## config.mk

```make
export PLATFORM = asap7
export DESIGN_NAME = mbist_march_ctrl
export DESIGN_NICKNAME = d
export VERILOG_FILES = /design/src/rtl/mbist_march_ctrl.sv
export SDC_FILE = /design/constraint.sdc
export NUM_CORES = 1
export LEC_CHECK = 0
export BUFFER_PORTS_ARGS = -buffer_cell BUFx4_ASAP7_75t_R
export CORE_UTILIZATION = 25
export CORNER = WC
export CTS_BUF_LIST = BUFx8_ASAP7_75t_R
export DETAILED_ROUTE_END_ITERATION = 10
export PLACE_DENSITY = 0.53
export SLEW_MARGIN = 15
export SYNTH_ARGS = -nofsm -noshare
export SYNTH_HDL_FRONTEND = slang
export SYNTH_SLANG_ARGS = --single-unit
```

## constraint.sdc

```tcl
# times in ps, capacitances in fF
create_clock -name clk -period 490 [get_ports clk]
set_input_delay 0 -clock clk [delete_from_list [all_inputs] [get_ports clk]]
set_output_delay 0 -clock clk [all_outputs]
set_load 0.5 [all_outputs]
```

## src/rtl/mbist_march_ctrl.sv

```systemverilog
// March C- sequencer: drives an external up/down address counter and one single-port SRAM,
// checks read data and reports done/fail. Optional MBIST_FAIL_STOP_EN stops on first miscompare.
module mbist_march_ctrl #(
  parameter int unsigned AW       = 10,
  parameter int unsigned DW       = 8,
  parameter int unsigned ADDR_MAX = 2**AW - 1
) (
  input  logic          clk,
  input  logic          rst,
  input  logic          start,
  output logic          busy,
  output logic          done,
  output logic          fail,
  output logic [AW-1:0] fail_addr,
  output logic [7:0]    fail_cnt,
  output logic          cnt_cen,
  output logic          cnt_ld,
  output logic          cnt_ud,
  output logic [AW-1:0] cnt_din,
  input  logic [AW-1:0] cnt_q,
  output logic          mem_cs,
  output logic          mem_we,
  output logic [AW-1:0] mem_addr,
  output logic [DW-1:0] mem_wdata,
  input  logic [DW-1:0] mem_rdata
);

  localparam logic [AW-1:0] AddrMax = AW'(ADDR_MAX);

  localparam logic [2:0] StIdle  = 3'd0;
  localparam logic [2:0] StLoad  = 3'd1;
  localparam logic [2:0] StWo    = 3'd2;
  localparam logic [2:0] StRd    = 3'd3;
  localparam logic [2:0] StWr    = 3'd4;
  localparam logic [2:0] StRo    = 3'd5;
  localparam logic [2:0] StFlush = 3'd6;
  localparam logic [2:0] StDone  = 3'd7;

  logic [2:0]    state_q, state_d;
  logic [2:0]    elem_q, elem_d;
  logic [AW-1:0] rd_addr_q;
  logic          ro_pend_q;
  logic          fail_q;
  logic [AW-1:0] fail_addr_q;
  logic [7:0]    fail_cnt_q;

  logic up, term, exp_bg, wr_bg, cmp_en, miscmp, restart;

  // Elements M0-M2 sweep up, M3-M5 sweep down
  assign up      = (elem_q < 3'd3);
  assign term    = up ? (cnt_q == AddrMax) : (cnt_q == '0);
  assign exp_bg  = (elem_q == 3'd2) || (elem_q == 3'd4);
  assign wr_bg   = (elem_q == 3'd1) || (elem_q == 3'd3);
  assign restart = ((state_q == StIdle) || (state_q == StDone)) && start;

  // Read data lags the read by one cycle: WR checks RD, RO/FLUSH check the previous RO
  assign cmp_en = (state_q == StWr) || ((state_q == StRo) && ro_pend_q) || (state_q == StFlush);
  assign miscmp = cmp_en && (mem_rdata != {DW{exp_bg}});

  always_comb begin
    state_d = state_q;
    elem_d  = elem_q;
    unique case (state_q)
      StIdle, StDone: begin
        if (start) begin
          state_d = StLoad;
          elem_d  = 3'd0;
        end
      end
      StLoad: begin
        if (elem_q == 3'd0)      state_d = StWo;
        else if (elem_q == 3'd5) state_d = StRo;
        else                     state_d = StRd;
      end
      StWo: begin
        if (term) begin
          state_d = StLoad;
          elem_d  = elem_q + 3'd1;
        end
      end
      StRd: state_d = StWr;
      StWr: begin
        if (term) begin
          state_d = StLoad;
          elem_d  = elem_q + 3'd1;
        end else begin
          state_d = StRd;
        end
      end
      StRo:    if (term) state_d = StFlush;
      StFlush: state_d = StDone;
      default: state_d = StIdle;
    endcase
`ifdef MBIST_FAIL_STOP_EN
    if (miscmp) state_d = StDone;
`endif
  end

  always_ff @(posedge clk or posedge rst) begin
    if (rst) begin
      state_q   <= StIdle;
      elem_q    <= 3'd0;
      rd_addr_q <= '0;
      ro_pend_q <= 1'b0;
    end else begin
      state_q   <= state_d;
      elem_q    <= elem_d;
      ro_pend_q <= (state_q == StRo);
      if ((state_q == StRd) || (state_q == StRo)) rd_addr_q <= cnt_q;
    end
  end

  always_ff @(posedge clk or posedge rst) begin
    if (rst) begin
      fail_q      <= 1'b0;
      fail_addr_q <= '0;
      fail_cnt_q  <= 8'd0;
    end else if (restart) begin
      fail_q      <= 1'b0;
      fail_addr_q <= '0;
      fail_cnt_q  <= 8'd0;
    end else if (miscmp) begin
      fail_q <= 1'b1;
      if (!fail_q) fail_addr_q <= rd_addr_q;
      if (fail_cnt_q != 8'hff) fail_cnt_q <= fail_cnt_q + 8'd1;
    end
  end

  always_comb begin
    busy      = (state_q != StIdle) && (state_q != StDone);
    done      = (state_q == StDone);
    fail      = fail_q;
    fail_addr = fail_addr_q;
    fail_cnt  = fail_cnt_q;
    cnt_ld    = (state_q == StLoad);
    cnt_cen   = (state_q == StLoad) || (state_q == StWo) || (state_q == StRo) ||
                ((state_q == StWr) && !term);
    cnt_ud    = up;
    cnt_din   = up ? '0 : AddrMax;
    mem_cs    = (state_q == StWo) || (state_q == StRd) || (state_q == StWr) || (state_q == StRo);
    mem_we    = (state_q == StWo) || (state_q == StWr);
    mem_addr  = cnt_q;
    mem_wdata = {DW{wr_bg}};
  end

endmodule

```

After elaboration in Yosys (flattened, before gate mapping)
Cells that the tools add are included.
{"block": "classes", "muxes": 20, "n_reduce_logical": 32, "n_lt_le_gt_ge": 1, "n_addsub": 2, "eq_ne": 21}
{"cell": "two-way mux 10 bit", "n": 4}
{"cell": "two-way mux 8 bit", "n": 3}
{"cell": "two-way mux 3 bit", "n": 7}
{"cell": "case mux 3 bit (7 select lines)", "n": 1}
{"cell": "equality test 3 bit (second input constant)", "n": 6}
{"cell": "logical OR 1 bit", "n": 13}
{"cell": "equality test 3 x 2 -> 1 bit (second input constant)", "n": 4}
{"cell": "equality test 10 bit (second input constant)", "n": 1}
{"cell": "logical NOT 10 bit", "n": 1}
{"cell": "adder 8 x 1 -> 8 bit (second input constant)", "n": 1}
{"cell": "!= test 8 bit", "n": 1}
{"cell": "!= test 8 bit (second input constant)", "n": 1}
{"cell": "equality test 3 x 1 -> 1 bit (second input constant)", "n": 2}
{"cell": "logical NOT 3 bit", "n": 2}
{"cell": "!= test 2 bit (second input constant)", "n": 3}
{"cell": "case mux 3 bit (2 select lines)", "n": 1}
{"cell": "AND reduction 3 bit", "n": 2}
{"cell": "nonzero test 2 bit", "n": 3}
{"cell": "logical AND 1 bit", "n": 5}
{"cell": "!= test 2 x 1 -> 1 bit (second input constant)", "n": 2}
{"cell": "AND reduction 2 bit", "n": 2}
{"cell": "OR reduction 2 bit", "n": 2}
{"cell": "adder 3 x 1 -> 3 bit (second input constant)", "n": 1}
{"cell": "less-than comparator 3 x 2 -> 1 bit (second input constant)", "n": 1}
{"cell": "5 further kinds", "n": 7}
{"block": "word_totals", "word_cells": 83, "inputBits": 21, "out_inout_bits": 54, "register_bits": 36}

Logic depth before layout (Yosys ltp)
Gate-level depths: netlist of the first run.
{"block": "logic_depth", "word_depth": 7, "depth_mapped": 8, "mapped_depth_nobuf": 5}

Worst setup path after synthesis of the first run
OpenSTA, ideal clock, no wires.
{"block": "synth_path", "kind": "register to register", "startpoint": "register elem_q[1]", "endpoint": "register fail_cnt_q[5], in the netlist fail_cnt[5]", "path_stages_with_launch": 8, "t_arrival_ps": 465.2, "setup_slack_ps": 14.3, "cell_sequence": "DFFASRHQNx1 -> XOR2x1 -> AOI211x1 -> OR5x1 -> BUFx6f -> OR5x1 -> OA211x2 -> BUFx6f"}
{"block": "synth_between", "elab_chain_len": 6, "word_cells_on_any_way": 7, "classes_between": "eq/ne: 3; reduce/logical: 4"}
{"item": "start, declared", "line_no": "40", "text": "logic [2:0] elem_q, elem_d;"}
{"item": "start signal, assigned", "line_no": "107", "text": "elem_q <= elem_d;"}
{"item": "equality test 3 x 2 -> 1 bit / equality test 3 bit (equally long branches)", "line_no": "52", "text": "assign exp_bg = (elem_q == 3'd2) || (elem_q == 3'd4);"}
{"item": "logical OR 1 bit *", "line_no": "52"}
{"item": "!= test 8 bit *", "line_no": "58", "text": "assign miscmp = cmp_en && (mem_rdata != {DW{exp_bg}});"}
{"item": "logical AND 1 bit *", "line_no": "58"}
{"item": "nonzero test 2 bit (no line) *"}
{"item": "AND reduction 2 bit (no line) *"}
{"item": "end signal, assigned", "line_no": "125", "text": "if (fail_cnt_q != 8'hff) fail_cnt_q <= fail_cnt_q + 8'd1;"}
{"item": "end, declared", "line_no": "45", "text": "logic [7:0] fail_cnt_q;"}
Mark *: on every way between the ends. The rest lies on a longest branch, timed or not.
A chain may end at the register's enable or synchronous reset.

Final worst setup path of the first run
{"block": "layout_path", "startpoint": "register elem_q[1]", "endpoint": "output cnt_cen"}
{"block": "layout_between", "elab_chain_len": 5}
{"item": "less-than comparator 3 x 2 -> 1 bit", "line_no": "50", "text": "assign up = (elem_q < 3'd3);"}
{"item": "two-way mux 1 bit", "line_no": "51", "text": "assign term = up ? (cnt_q == AddrMax) : (cnt_q == '0);"}
{"item": "logical NOT 1 bit", "line_no": "137", "text": "((state_q == StWr) && !term);"}
{"item": "logical AND 1 bit", "line_no": "137"}
{"item": "logical OR 1 bit", "line_no": "136", "text": "cnt_cen = (state_q == StLoad) || (state_q == StWo) || (state_q == StRo) ||"}
{"item": "end, declared", "line_no": "16", "text": "output logic cnt_cen,"}
No other way between the ends.

==> results of run 1 <==
[state kept, by name, summed over array words and instances, names as in the netlist]
| signal | count |
|---|---|
| elem_q | 3 |
| ro_pend_q | 1 |
| rd_addr_q | 10 |
| fail_cnt | 8 |
| fail_addr | 10 |
| fail | 1 |
| state_q | 3 |
[per-stage QoR]
stage,setup slack [ps],instances,cell area (um2),total power (W)
floorplan,14.3,277,33.9,0.000285
finish,17.3,425,43.7,0.000389
detailed placement,61.1,399,41.1,0.000338
global placement,71.3,399,41.1,0.000338
global route,0.277,425,43.7,0.000407
CTS,9.96,419,43.0,0.000391
[final cells by class]
type                            count  share of cell area [%]
Tie cell                           36                    3.60
Clock inverter                      2                   0.233
Inverter                           29                    2.97
Timing Repair Buffer              100                    22.2
Multi-Input combinational cell    135                    32.3
Sequential cell                    36                    31.2
Clock buffer                        5                    2.00
Tap cell                           82                    5.47
[cell families after synthesis]
| kind of cell | after synthesis | share of synthesized area, % |
|---|---|---|
| buffers and inverters | 70 | 14.2 |
| xor gates and xnor gates | 2 | 1.03 |
| other | 1 | 0.135 |
| and+or+nand+nor | 68 | 20.5 |
| DFF | 36 | 42.1 |
| AOI/OAI and AO/OA | 65 | 22.0 |
[routing by layer]
layer  global-route usage [%]  vias to the layer above
M1                          -                      951
M2                       10.3                     1289
M3                       9.71                      129
M4                       1.29                       63
M5                       2.70                        0
M6                          0                        0
M7                          0                        -
[power breakdown]
group / leakage, nW / internal, W / switching (W)
sequential: 84.7 / 0.000107 / 0.0000233
combinational: 413 / 0.000116 / 0.0000922
clock: 17.6 / 0.0000278 / 0.0000223
total: 516 / 0.000251 / 0.000138
[worst max-delay path by stage]
stage / cells after the start / end / slack [ps] / startpoint
5_1_grt: 7 / cnt_cen / 0.3 / elem_q[1]
6_report: 7 / cnt_cen / 17 / elem_q[1]
3_5_place_dp: 5 / fail_addr[7] / 61 / elem_q[1]
2_1_floorplan: 7 / fail_cnt[5] / 14 / elem_q[1]
4_1_cts: 6 / cnt_cen / 10 / elem_q[0]
3_3_place_gp: 5 / fail_addr[9] / 71 / elem_q[1]
[timing repair]
action,in CTS,in global routing
endpoints found under the setup margin,1,1
hold endpoints to repair,11,6
hold buffers,12,2
cloned,0,0
setup buffers,1,2
[worst register-to-register path, stage delays in order (launching register included)]
cell and delay, ps:
DFFASRHQNx1 87, BUFx2 36, XOR2x1 35, AOI211x1 44, OR4x1 98, NOR2x1 101, AOI21x1 35
[placed cells by master, fill, tap and decap left out, types with 3 or more instances in the layout]
cell	n
AND2x2	8
AND3x1	7
AND4x1	4
AO21x1	10
AOI21x1	13
BUFx2	23
BUFx4	74
BUFx8	5
DFFASRHQNx1	36
INVx1	28
INVx2	3
NAND2x1	16
NOR2x1	6
NOR3x1	3
OA211x2	4
OA21x2	28
OAI21x1	5
OR2x2	5
OR4x1	10
TIEHIx1	36
==> flow_summary.html, run 1 <==
<table>
<tr><th>Metric</th><th>Value</th></tr>
<tr><th colspan="2">Yosys</th></tr>
<tr><td>Share of synthesized area occupied by flip-flops and latches</td><td>42.1%</td></tr>
<tr><td>Post-synthesis sequential element count</td><td>36</td></tr>
<tr><td>Share of flip-flops with an asynchronous set or reset</td><td>100%</td></tr>
<tr><td>Cell with the most instances after synthesis</td><td>DFFASRHQNx1</td></tr>
<tr><td>Post-Syn Area</td><td>32.4 um2</td></tr>
<tr><td>Flip-flop cell with the highest count after synthesis</td><td>DFFASRHQNx1</td></tr>
<tr><td>Average cell area after synthesis</td><td>0.134 um2</td></tr>
<tr><td>Number of unique standard cell types used by synthesis</td><td>31</td></tr>
<tr><td>Leading cell types by count after synthesis</td><td>DFFASRHQNx1, BUFx2, INVx1, OA21x2, NAND2x1</td></tr>
<tr><td>Number of warnings reported in the yosys synthesis log</td><td>1</td></tr>
<tr><td>Post-Synthesis Cells</td><td>242</td></tr>
<tr><td>Fraction of post-synthesis cell area in the top cell type by area</td><td>42.1%</td></tr>
<tr><td>Yosys top cell by area</td><td>DFFASRHQNx1</td></tr>
<tr><td>Area contributors post-synth</td><td>DFFASRHQNx1, OA21x2, BUFx2, AOI21x1, NAND2x1</td></tr>
<tr><th colspan="2">Floorplanning</th></tr>
<tr><td>Starting density of the core</td><td>25.8%</td></tr>
<tr><td>Die Ht</td><td>13.4 um</td></tr>
<tr><td>Total Die Area</td><td>179 um2</td></tr>
<tr><td>Die span in x</td><td>13.4 um</td></tr>
<tr><td>Number of placed I/O pins</td><td>75</td></tr>
<tr><td>Placeable Area</td><td>126 um2</td></tr>
<tr><td>Number of placement rows</td><td>41</td></tr>
<tr><th colspan="2">Pwr</th></tr>
<tr><td>Total power density per cell area</td><td>8900 mW/mm2</td></tr>
<tr><td>Pleak</td><td>516 nW</td></tr>
<tr><td>Worst ir drop on vdd</td><td>1.93 mV</td></tr>
<tr><th colspan="2">STA</th></tr>
<tr><td>Total Neg Setup Slack</td><td>0 ps</td></tr>
<tr><td>Max Slew Vio Count</td><td>0</td></tr>
<tr><td>Clock Skews</td><td>2.83 ps</td></tr>
<tr><td>Final worst path period need</td><td>473 ps</td></tr>
<tr><td>Pin slew with the least headroom to its limit</td><td>174 ps</td></tr>
<tr><td>Final worst path period share</td><td>96.5%</td></tr>
<tr><td>Final hold violation count</td><td>0</td></tr>
<tr><td>Setup-violating endpoint count in the final report</td><td>0</td></tr>
<tr><td>Hold slack final</td><td>8.86 ps</td></tr>
<tr><td>Setup repair after global routing missed its margin</td><td>no</td></tr>
<tr><td>F_max</td><td>2.12 GHz</td></tr>
<tr><td>Slew headroom</td><td>45.6%</td></tr>
<tr><th colspan="2">Placed design</th></tr>
<tr><td>Hpwl dp</td><td>547 um</td></tr>
<tr><td>GP Congestion</td><td>0.527</td></tr>
<tr><td>IO Port Bufs</td><td>74</td></tr>
<tr><th colspan="2">Clock tree</th></tr>
<tr><td>Clk sinks</td><td>36</td></tr>
<tr><td>Clock root cell</td><td>BUFx8</td></tr>
<tr><td>TritonCTS buffer count</td><td>5</td></tr>
<tr><td>Maximum buffer depth of the clock tree</td><td>2</td></tr>
<tr><td>TritonCTS clock tree</td><td>done</td></tr>
<tr><td>Clock latency reported for the late side of the worst-skew pair</td><td>66 ps</td></tr>
<tr><td>Number of levels in the clock H-tree</td><td>2</td></tr>
<tr><td>Resized Gates After CTS</td><td>0</td></tr>
<tr><td>Clock transition at path regs</td><td>21 ps</td></tr>
<tr><th colspan="2">Worst setup path</th></tr>
<tr><td>Required @ worst endpoint</td><td>490 ps</td></tr>
<tr><td>Type of the worst setup path</td><td>reg2out</td></tr>
<tr><td>Startpoint type of the worst setup path</td><td>flip-flop</td></tr>
<tr><td>Worst reg2reg setup slack</td><td>45 ps</td></tr>
<tr><td>FF-to-FF Start</td><td>elem_q[1]</td></tr>
<tr><td>Crit path arrival time</td><td>473 ps</td></tr>
<tr><td>Master of the slowest instance on the critical path</td><td>DFFASRHQNx1</td></tr>
<tr><td>Worst reg2reg path depth</td><td>6</td></tr>
<tr><td>Worst-path maximum fanout</td><td>5</td></tr>
<tr><td>Crit path buffers/inverters</td><td>2</td></tr>
<tr><td>Critical path endpoint category</td><td>output pin</td></tr>
<tr><td>Cell type group with the largest total delay on the critical path</td><td>compound AO/OA/AOI/OAI gates</td></tr>
<tr><td>R2R Path End</td><td>fail_addr[7]</td></tr>
<tr><td>Peak per-stage delay on the critical path</td><td>92 ps</td></tr>
<tr><td>Cell-by-cell listing of the critical path</td><td>BUFx2 &gt; OA21x2 &gt; OR4x1 &gt; OA21x2 &gt; AO21x1 &gt; AO21x1 &gt; BUFx4</td></tr>
<tr><th colspan="2">Finish</th></tr>
<tr><td>FILL cells</td><td>624</td></tr>
<tr><td>Antenna cell count</td><td>0</td></tr>
<tr><td>Final net count</td><td>364</td></tr>
<tr><td>Area Growth Syn to Fin</td><td>34.9%</td></tr>
<tr><td>Area of the multi-input gates</td><td>14.1 um2</td></tr>
<tr><td>Proportion of layout cells with a drive suffix above 1</td><td>46.1%</td></tr>
<tr><td>Share of the core filled with cells in the final layout</td><td>34.8%</td></tr>
<tr><td>Area taken by flip-flops and latches</td><td>13.6 um2</td></tr>
<tr><th colspan="2">Detailed routing</th></tr>
<tr><td>M3 routed wirelength</td><td>339 um</td></tr>
<tr><td>Remaining number of nets flagged by the antenna check after routing</td><td>0</td></tr>
<tr><td>Total number of vias</td><td>2432</td></tr>
<tr><td>Total Routed Length</td><td>704 um</td></tr>
<tr><td>Mean number of vias per cell</td><td>5.72</td></tr>
<tr><td>1st-iter DRT viols</td><td>75</td></tr>
<tr><td>M2 Wirelength</td><td>267 um</td></tr>
<tr><td>Drt first pass iters</td><td>2</td></tr>
<tr><td>Routed len/inst</td><td>1.66 um</td></tr>
<tr><td>M4 routed wirelength</td><td>39 um</td></tr>
<tr><td>Final routed DRC violation total</td><td>0</td></tr>
<tr><td>Uppermost metal layer occupied by signal nets</td><td>M5</td></tr>
<tr><th colspan="2">Global route</th></tr>
<tr><td>Remaining global-route overflow</td><td>0</td></tr>
<tr><td>First-pass GRT wire length</td><td>1120 um</td></tr>
<tr><td>Total track usage</td><td>4.89%</td></tr>
<tr><td>Largest net degree at the start of global routing</td><td>37</td></tr>
<tr><td>Vias in the first global route</td><td>2349</td></tr>
<tr><th colspan="2">Status</th></tr>
<tr><td>Result of the run</td><td>finished, final reports clean</td></tr>
<tr><th colspan="2">Job</th></tr>
<tr><td>Number of max-cap violations</td><td>0</td></tr>
<tr><th colspan="2">Min path</th></tr>
<tr><td>Worst min path class</td><td>in2async</td></tr>
</table>
Power figures use the tool's default switching activity.
==> inputs of run 2 (changes only) <==
--- a/config.mk
+++ b/config.mk
@@ -5,12 +5,13 @@
 export SDC_FILE = /design/constraint.sdc
 export NUM_CORES = 1
 export LEC_CHECK = 0
+export ABC_AREA = 1
 export BUFFER_PORTS_ARGS = -buffer_cell BUFx4_ASAP7_75t_R
 export CORE_UTILIZATION = 25
 export CORNER = WC
 export CTS_BUF_LIST = BUFx8_ASAP7_75t_R
 export DETAILED_ROUTE_END_ITERATION = 10
-export PLACE_DENSITY = 0.53
+export PLACE_DENSITY = 0.51
 export SLEW_MARGIN = 15
 export SYNTH_ARGS = -nofsm -noshare
 export SYNTH_HDL_FRONTEND = slang
==> run 2 against run 1 <==
Non-clock buffer count shrank 1. Combinational power grew 31%. Synthesized area grew 26%. Via count grew 18%. Clock-buffer cell count grew 2. Hold slack lost 8.1 ps. Worst setup slack gained 5.6 ps. Critical path depth grew 1. Total power grew 14%.
==> flow_summary.html, run 2 <==
<table>
<tr><th>Metric</th><th>Value</th></tr>
<tr><th colspan="2">Status</th></tr>
<tr><td>Result of the run</td><td>finished, final reports clean</td></tr>
<tr><th colspan="2">Pwr</th></tr>
<tr><td>Pleak</td><td>598 nW (+16%)</td></tr>
<tr><td>Total power density per cell area</td><td>8370 mW/mm2 (-6.0%)</td></tr>
<tr><td>Worst ir drop on vdd</td><td>1.94 mV (+0.16%)</td></tr>
<tr><th colspan="2">STA</th></tr>
<tr><td>Max Slew Vio Count</td><td>0 (unchanged)</td></tr>
<tr><td>Final Worst Setup Slack</td><td>22.9 ps (+5.64 ps)</td></tr>
<tr><td>Hold slack final</td><td>0.724 ps (-8.14 ps)</td></tr>
<tr><td>Final worst path period need</td><td>467 ps (-5.64 ps)</td></tr>
<tr><td>Slew headroom</td><td>58.3% (+13 points)</td></tr>
<tr><td>Total Neg Setup Slack</td><td>0 ps (unchanged)</td></tr>
<tr><td>Final hold violation count</td><td>0 (unchanged)</td></tr>
<tr><td>Pin slew with the least headroom to its limit</td><td>134 ps (-40.5 ps)</td></tr>
<tr><td>Setup repair after global routing missed its margin</td><td>no</td></tr>
<tr><td>F_max</td><td>2.14 GHz (+1.2%)</td></tr>
<tr><td>Setup-violating endpoint count in the final report</td><td>0 (unchanged)</td></tr>
<tr><td>Final worst path period share</td><td>95.3% (-1.2 points)</td></tr>
<tr><td>Clock Skews</td><td>2.94 ps (+0.108 ps)</td></tr>
<tr><th colspan="2">Clock tree</th></tr>
<tr><td>TritonCTS clock tree</td><td>done</td></tr>
<tr><td>Clock transition at path regs</td><td>22 ps (about the same)</td></tr>
<tr><td>Resized Gates After CTS</td><td>0 (unchanged)</td></tr>
<tr><td>TritonCTS buffer count</td><td>5 (unchanged)</td></tr>
<tr><td>Clock root cell</td><td>BUFx8</td></tr>
<tr><td>Maximum buffer depth of the clock tree</td><td>2 (unchanged)</td></tr>
<tr><td>Clk sinks</td><td>36 (unchanged)</td></tr>
<tr><td>Number of levels in the clock H-tree</td><td>2 (unchanged)</td></tr>
<tr><td>Clock latency reported for the late side of the worst-skew pair</td><td>67 ps (about the same)</td></tr>
<tr><th colspan="2">Worst setup path</th></tr>
<tr><td>Type of the worst setup path</td><td>reg2out</td></tr>
<tr><td>Critical path endpoint category</td><td>output pin</td></tr>
<tr><td>Peak per-stage delay on the critical path</td><td>134 ps (+42 ps)</td></tr>
<tr><td>Master of the slowest instance on the critical path</td><td>DFFASRHQNx1</td></tr>
<tr><td>Startpoint type of the worst setup path</td><td>flip-flop</td></tr>
<tr><td>Crit-path most repeated cell</td><td>NAND2x1</td></tr>
<tr><td>Cell-by-cell listing of the critical path</td><td>OAI21x1 &gt; INVx4 &gt; NOR2x1 &gt; NAND2x1 &gt; NAND2x1 &gt; OA21x2 &gt; NAND2x1 &gt; BUFx4</td></tr>
<tr><td>Worst-path maximum fanout</td><td>7 (+2)</td></tr>
<tr><td>Crit path arrival time</td><td>467 ps (-6 ps)</td></tr>
<tr><td>Required @ worst endpoint</td><td>490 ps (about the same)</td></tr>
<tr><td>Crit path buffers/inverters</td><td>2 (unchanged)</td></tr>
<tr><td>Cell type group with the largest total delay on the critical path</td><td>flip-flops</td></tr>
<tr><th colspan="2">Placed design</th></tr>
<tr><td>IO Port Bufs</td><td>74 (unchanged)</td></tr>
<tr><td>Post-Place Setup Slack</td><td>26.3 ps (-34.8 ps)</td></tr>
<tr><td>GP Congestion</td><td>0.526 (-0.34%)</td></tr>
<tr><td>Hpwl dp</td><td>679 um (+24%)</td></tr>
<tr><th colspan="2">Detailed routing</th></tr>
<tr><td>Final routed DRC violation total</td><td>0 (unchanged)</td></tr>
<tr><td>Mean number of vias per cell</td><td>5.40 (-5.6%)</td></tr>
<tr><td>M2 Wirelength</td><td>327 um (+22%)</td></tr>
<tr><td>Routed len/inst</td><td>1.54 um (-7.3%)</td></tr>
<tr><td>M4 routed wirelength</td><td>56 um (+44%)</td></tr>
<tr><td>Drt first pass iters</td><td>2 (unchanged)</td></tr>
<tr><td>Total Routed Length</td><td>814 um (+16%)</td></tr>
<tr><td>Total number of vias</td><td>2864 (+18%)</td></tr>
<tr><td>M3 routed wirelength</td><td>389 um (+15%)</td></tr>
<tr><td>Remaining number of nets flagged by the antenna check after routing</td><td>0 (unchanged)</td></tr>
<tr><td>1st-iter DRT viols</td><td>23 (-69%)</td></tr>
<tr><th colspan="2">Finish</th></tr>
<tr><td>Proportion of layout cells with a drive suffix above 1</td><td>30.4% (-16 points)</td></tr>
<tr><td>Most common cell after layout, fill and taps aside</td><td>BUFx4</td></tr>
<tr><td>Share of the core filled with cells in the final layout</td><td>33.6% (-1.2 points)</td></tr>
<tr><td>FILL cells</td><td>799 (+28%)</td></tr>
<tr><td>Area taken by flip-flops and latches</td><td>13.6 um2 (unchanged)</td></tr>
<tr><td>Most frequent cells in the layout</td><td>BUFx4, NAND2x1, INVx1, NOR2x1</td></tr>
<tr><td>Final net count</td><td>458 (+26%)</td></tr>
<tr><td>Antenna cell count</td><td>0 (unchanged)</td></tr>
<tr><td>Area of the multi-input gates</td><td>21.6 um2 (+53%)</td></tr>
<tr><td>Area Growth Syn to Fin</td><td>30.1%</td></tr>
<tr><th colspan="2">Yosys</th></tr>
<tr><td>Number of unique standard cell types used by synthesis</td><td>24 (-23%)</td></tr>
<tr><td>Area contributors post-synth</td><td>DFFASRHQNx1, NAND2x1, OAI21x1, NOR2x1, NAND3x1</td></tr>
<tr><td>Yosys top cell by area</td><td>DFFASRHQNx1</td></tr>
<tr><td>Average cell area after synthesis</td><td>0.123 um2 (-8.5%)</td></tr>
<tr><td>Share of synthesized area occupied by flip-flops and latches</td><td>33.5% (-8.6 points)</td></tr>
<tr><td>Share of flip-flops with an asynchronous set or reset</td><td>100% (unchanged)</td></tr>
<tr><td>Post-Synthesis Cells</td><td>332 (+37%)</td></tr>
<tr><td>Leading cell types by count after synthesis</td><td>NAND2x1, INVx1, NOR2x1, DFFASRHQNx1</td></tr>
<tr><td>Post-Syn Area</td><td>40.7 um2 (+26%)</td></tr>
<tr><td>Cell with the most instances after synthesis</td><td>NAND2x1</td></tr>
<tr><td>Number of warnings reported in the yosys synthesis log</td><td>1 (unchanged)</td></tr>
<tr><td>Fraction of post-synthesis cell area in the top cell type by area</td><td>33.5% (-8.6 points)</td></tr>
<tr><td>Flip-flop cell with the highest count after synthesis</td><td>DFFASRHQNx1</td></tr>
<tr><td>Post-synthesis sequential element count</td><td>36 (unchanged)</td></tr>
<tr><th colspan="2">Floorplanning</th></tr>
<tr><td>Number of placement rows</td><td>46 (+12%)</td></tr>
<tr><td>Placeable Area</td><td>158 um2 (+26%)</td></tr>
<tr><td>Number of placed I/O pins</td><td>75 (unchanged)</td></tr>
<tr><td>Die Ht</td><td>14.8 um (+10%)</td></tr>
<tr><td>Die span in x</td><td>14.8 um (+10%)</td></tr>
<tr><td>Starting density of the core</td><td>25.8% (about the same)</td></tr>
<tr><td>Total Die Area</td><td>218 um2 (+22%)</td></tr>
<tr><th colspan="2">Global route</th></tr>
<tr><td>Largest net degree at the start of global routing</td><td>37 (unchanged)</td></tr>
<tr><td>Vias in the first global route</td><td>2806 (+19%)</td></tr>
<tr><td>First-pass GRT wire length</td><td>1310 um (+17%)</td></tr>
<tr><td>Total track usage</td><td>4.73% (-0.16 points)</td></tr>
<tr><td>Remaining global-route overflow</td><td>0 (unchanged)</td></tr>
<tr><th colspan="2">Min path</th></tr>
<tr><td>Worst min path class</td><td>in2reg</td></tr>
<tr><th colspan="2">Job</th></tr>
<tr><td>Number of max-cap violations</td><td>0 (unchanged)</td></tr>
</table>
==> run 2: cell types whose count changed after synthesis, moves of 5 or more <==
cell     delta
NAND2x1    +40
NOR2x1     +31
INVx1      +19
OR2x2       -5
NAND3x1    +18
OA21x2     -27
OAI21x1    +25
AND3x1      +6
OR4x1      -10
BUFx2       -5
==> run 2: worst paths after layout <==
kind                         startpoint           end  slack [ps]  cells past startpoint
hold / removal                 cnt_q[6]  rd_addr_q[6]         0.7                      3
max in group asynchronous           rst     ro_pend_q         361                      6
min in group asynchronous           rst  fail_addr[1]           8                      4
setup reg to reg             state_q[2]   fail_cnt[0]          32                      7
setup / recovery              elem_q[0]       cnt_cen          23                      8
hold reg to reg            fail_addr[7]  fail_addr[7]          94                      3
==> run 2: timing repair <==
item,in CTS,in global routing
gates cloned,0,0
hold endpoints to repair,9,7
pin swaps,0,1
endpoints found under the setup margin,1,1
hold buffers,9,2
setup buffers,1,0
==> run 2: layout make-up <==
| class | instances | share of cell area (%) |
|---|---|---|
| multi-input cells | 206 | 40.8 |
| flip-flops and latches | 36 | 25.8 |
| repair buffers | 99 | 18.3 |
| well taps | 92 | 5.07 |
| inverters | 53 | 4.65 |
| tie cells | 36 | 2.97 |
| clock buffers | 7 | 2.31 |
| clock inverters | 1 | 0.138 |
==> run 2: logic make-up after synthesis <==
logic type	after synthesis	synth area share, %
simple gates	148	37.1
buf+inv	89	13.3
compound gates	54	14.4
flops	36	33.5
xor+xnor	4	1.58
other cells	1	0.107
==> run 2: per-stage QoR <==
step / cell area [um2] / total power, W / std cells
final: 53.0 / 0.000443 / 530
after global routing: 53.0 / 0.000467 / 530
after CTS: 52.4 / 0.000448 / 526
after detailed placement: 50.4 / 0.000384 / 508
after global placement: 50.4 / 0.000382 / 508
after floorplan: 42.2 / 0.000316 / 367
==> run 2: power breakdown <==
group | internal, W | total (W) | switching [W]
Combinational | 0.000120 | 0.000273 | 0.000152
Sequential | 0.0000933 | 0.000108 | 0.0000149
Clock | 0.0000384 | 0.0000622 | 0.0000237
==> run 2: worst register-to-register path, stage delays in order (launching register included) <==
cell         delay [ps]
DFFASRHQNx1         124
AND2x2               59
NOR2x1               29
NOR3x1               54
AOI21x1              32
BUFx3                65
NOR2x1               43
OAI21x1              23
==> run 2: layer usage <==
metal  share of wire (%)  track usage (%)  vias to the layer above
M7                     0                0                        -
M6                     0                0                        0
M5                   4.9             1.65                        0
M4                   6.9             1.73                       49
M3                    48             9.45                      118
M2                    40             10.2                     1523
M1                     -                -                     1174
==> inputs of run 3 (changes only) <==
--- a/config.mk
+++ b/config.mk
@@ -10,8 +10,10 @@
 export CORE_UTILIZATION = 25
 export CORNER = WC
 export CTS_BUF_LIST = BUFx8_ASAP7_75t_R
+export CTS_CLUSTER_SIZE = 40
 export DETAILED_ROUTE_END_ITERATION = 10
-export PLACE_DENSITY = 0.51
+export PLACE_DENSITY = 0.54
+export REMOVE_ABC_BUFFERS = 1
 export SLEW_MARGIN = 15
 export SYNTH_ARGS = -nofsm -noshare
 export SYNTH_HDL_FRONTEND = slang
==> run 3 against run 2 <==
Clock skew rose by 0.66 ps. Cell count is 0.38% higher. Utilization about the same. Non-clock buffer count rose by 2. Sequential share of layout area barely moved. Total power shrank 1.5%.
==> flow_summary.html, run 3 (same netlist as run 2, synthesis figures left out) <==
<table>
<tr><th>Metric</th><th>Value</th></tr>
<tr><th colspan="2">Worst setup path</th></tr>
<tr><td>Required @ worst endpoint</td><td>526 ps (+36 ps)</td></tr>
<tr><td>Worst reg2reg setup slack</td><td>27 ps (-5 ps)</td></tr>
<tr><td>Master of the slowest instance on the critical path</td><td>DFFASRHQNx1</td></tr>
<tr><td>Crit path arrival time</td><td>499 ps (+32 ps)</td></tr>
<tr><td>FF-to-FF Start</td><td>state_q[2]</td></tr>
<tr><td>Destination of the critical timing path</td><td>fail_addr[3]</td></tr>
<tr><td>Type of the worst setup path</td><td>reg2reg</td></tr>
<tr><td>Startpoint type of the worst setup path</td><td>flip-flop</td></tr>
<tr><td>Critical path endpoint category</td><td>flip-flop</td></tr>
<tr><td>Origin of the worst setup path</td><td>state_q[2]</td></tr>
<tr><td>Worst reg2reg path depth</td><td>7 (unchanged)</td></tr>
<tr><td>Cell-by-cell listing of the critical path</td><td>AND2x2 &gt; NOR2x1 &gt; NOR3x1 &gt; AOI21x1 &gt; BUFx3 &gt; OAI21x1 &gt; NAND2x2</td></tr>
<tr><td>Worst-path maximum fanout</td><td>15 (+8)</td></tr>
<tr><td>R2R Path End</td><td>fail_addr[3]</td></tr>
<tr><td>Peak per-stage delay on the critical path</td><td>125 ps (-9 ps)</td></tr>
<tr><th colspan="2">Detailed routing</th></tr>
<tr><td>Remaining number of nets flagged by the antenna check after routing</td><td>0 (unchanged)</td></tr>
<tr><td>Total Routed Length</td><td>806 um (-0.98%)</td></tr>
<tr><td>M2 Wirelength</td><td>306 um (-6.4%)</td></tr>
<tr><td>Total number of vias</td><td>2857 (-0.24%)</td></tr>
<tr><td>1st-iter DRT viols</td><td>28 (+22%)</td></tr>
<tr><td>Drt first pass iters</td><td>3 (+1)</td></tr>
<tr><td>Final routed DRC violation total</td><td>0 (unchanged)</td></tr>
<tr><td>Routed len/inst</td><td>1.52 um (-1.4%)</td></tr>
<tr><td>M3 routed wirelength</td><td>394 um (+1.3%)</td></tr>
<tr><td>Mean number of vias per cell</td><td>5.37 (-0.62%)</td></tr>
<tr><td>M4 routed wirelength</td><td>65 um (+16%)</td></tr>
<tr><th colspan="2">STA</th></tr>
<tr><td>Hold slack final</td><td>0.628 ps (-0.0958 ps)</td></tr>
<tr><td>Max Slew Vio Count</td><td>0 (unchanged)</td></tr>
<tr><td>Final worst path period need</td><td>463 ps (-3.87 ps)</td></tr>
<tr><td>Final worst path period share</td><td>94.5% (-0.79 points)</td></tr>
<tr><td>Clock Skews</td><td>3.60 ps (+0.656 ps)</td></tr>
<tr><td>Total Neg Setup Slack</td><td>0 ps (unchanged)</td></tr>
<tr><td>Final hold violation count</td><td>0 (unchanged)</td></tr>
<tr><td>Setup-violating endpoint count in the final report</td><td>0 (unchanged)</td></tr>
<tr><td>F_max</td><td>2.16 GHz (+0.84%)</td></tr>
<tr><td>Pin slew with the least headroom to its limit</td><td>131 ps (-2.26 ps)</td></tr>
<tr><td>Setup repair after global routing missed its margin</td><td>no</td></tr>
<tr><td>Slew headroom</td><td>59.0% (+0.71 points)</td></tr>
<tr><th colspan="2">Clock tree</th></tr>
<tr><td>Clock root cell</td><td>BUFx8</td></tr>
<tr><td>TritonCTS clock tree</td><td>done</td></tr>
<tr><td>Clock transition at path regs</td><td>22 ps (about the same)</td></tr>
<tr><td>TritonCTS buffer count</td><td>5 (unchanged)</td></tr>
<tr><td>Clk sinks</td><td>36 (unchanged)</td></tr>
<tr><td>Maximum buffer depth of the clock tree</td><td>2 (unchanged)</td></tr>
<tr><td>Clock latency reported for the late side of the worst-skew pair</td><td>67 ps (about the same)</td></tr>
<tr><td>Number of levels in the clock H-tree</td><td>2 (unchanged)</td></tr>
<tr><th colspan="2">Global route</th></tr>
<tr><td>Total track usage</td><td>4.79% (+0.063 points)</td></tr>
<tr><td>First-pass GRT wire length</td><td>1330 um (+1.7%)</td></tr>
<tr><td>Largest net degree at the start of global routing</td><td>37 (unchanged)</td></tr>
<tr><td>Remaining global-route overflow</td><td>0 (unchanged)</td></tr>
<tr><td>Vias in the first global route</td><td>2884 (+2.8%)</td></tr>
<tr><th colspan="2">Floorplanning</th></tr>
<tr><td>Die span in x</td><td>14.8 um (unchanged)</td></tr>
<tr><td>Placeable Area</td><td>158 um2 (unchanged)</td></tr>
<tr><td>Number of placed I/O pins</td><td>75 (unchanged)</td></tr>
<tr><td>Starting density of the core</td><td>25.8% (unchanged)</td></tr>
<tr><td>Total Die Area</td><td>218 um2 (unchanged)</td></tr>
<tr><td>Number of placement rows</td><td>46 (unchanged)</td></tr>
<tr><td>Die Ht</td><td>14.8 um (unchanged)</td></tr>
<tr><th colspan="2">Finish</th></tr>
<tr><td>Most frequent cells in the layout</td><td>BUFx4, NAND2x1, INVx1, NOR2x1</td></tr>
<tr><td>Final net count</td><td>460 (+0.44%)</td></tr>
<tr><td>Area Growth Syn to Fin</td><td>30.1% (about the same)</td></tr>
<tr><td>Share of the core filled with cells in the final layout</td><td>33.6% (about the same)</td></tr>
<tr><td>Area of all placed cells without fillers</td><td>53.0 um2 (about the same)</td></tr>
<tr><td>Antenna cell count</td><td>0 (unchanged)</td></tr>
<tr><td>Most common cell after layout, fill and taps aside</td><td>BUFx4</td></tr>
<tr><td>Proportion of layout cells with a drive suffix above 1</td><td>30.2% (-0.14 points)</td></tr>
<tr><th colspan="2">Min path</th></tr>
<tr><td>Worst min path class</td><td>in2reg</td></tr>
<tr><th colspan="2">Pwr</th></tr>
<tr><td>Worst ir drop on vdd</td><td>2.05 mV (+5.9%)</td></tr>
<tr><td>Pleak</td><td>598 nW (about the same)</td></tr>
<tr><td>Total power density per cell area</td><td>8240 mW/mm2 (-1.5%)</td></tr>
<tr><th colspan="2">Placed design</th></tr>
<tr><td>Hpwl dp</td><td>682 um (+0.49%)</td></tr>
<tr><td>IO Port Bufs</td><td>74 (unchanged)</td></tr>
<tr><td>Placed standard-cell area</td><td>50.4 um2 (+0.14%)</td></tr>
<tr><td>GP Congestion</td><td>0.513 (-2.4%)</td></tr>
<tr><th colspan="2">Job</th></tr>
<tr><td>Number of max-cap violations</td><td>0 (unchanged)</td></tr>
<tr><th colspan="2">Status</th></tr>
<tr><td>Result of the run</td><td>finished, final reports clean</td></tr>
</table>
## run 3: worst min-delay path by stage
stage	startpoint	end	cells past startpoint
5_1_grt	cnt_q[6]	rd_addr_q[6]	3
4_1_cts	cnt_q[6]	rd_addr_q[6]	3
3_5_place_dp	start	fail_cnt[7]	3
2_1_floorplan	cnt_q[0]	mem_addr[0]	0
3_3_place_gp	start	fail_cnt[7]	3
6_report	cnt_q[6]	rd_addr_q[6]	3
## run 3: repair_timing
action | 4_1_cts | 5_1_grt
setup endpoints to repair | 1 | 0
hold buffers | 9 | 3
resized for setup | 0 | 0
setup buffers | 1 | 0
hold endpoints to repair | 9 | 37
## run 3: power by group
| part | total [W] | switching, W | internal, W |
|---|---|---|---|
| logic | 0.000272 | 0.000151 | 0.000120 |
| clock network | 0.0000556 | 0.0000226 | 0.0000330 |
| registers | 0.000109 | 0.0000154 | 0.0000933 |
| total | 0.000437 | 0.000189 | 0.000247 |
## run 3: cell type report
cell class,count,area [um2]
flip-flops and latches,36,13.6
fillers,796,105
tie cells,36,1.57
multi-input cells,206,21.6
repair buffers,101,9.84
clock buffers,6,1.05
inverters,53,2.46
well taps,92,2.68
clock inverters,2,0.0875
## run 3: stage by stage
step | worst slack, ps | instances | power, W
3_3_place_gp | 36.8 | 509 | 0.000382
5_1_grt | 8.31 | 532 | 0.000461
3_5_place_dp | 28.3 | 509 | 0.000383
6_report | 26.8 | 532 | 0.000437
4_1_cts | 27.2 | 527 | 0.000441
2_1_floorplan | -54.4 | 331 | 0.000294
## run 3: worst max-delay path, delay by kind of cell (launching register included)
| kind | cells | cell delay (ps) |
|---|---|---|
| buf+inv | 1 | 66 |
| flops | 1 | 125 |
| simple gates | 4 | 160 |
| compound gates | 2 | 75 |
## run 3: routing by layer
layer,GRT usage (%),vias to the layer above,share of wire [%]
M1,-,1178,-
M2,10.0,1499,38
M3,9.53,133,49
M4,2.25,47,8.1
M5,1.61,0,5.0
M6,0,0,0
M7,0,-,0
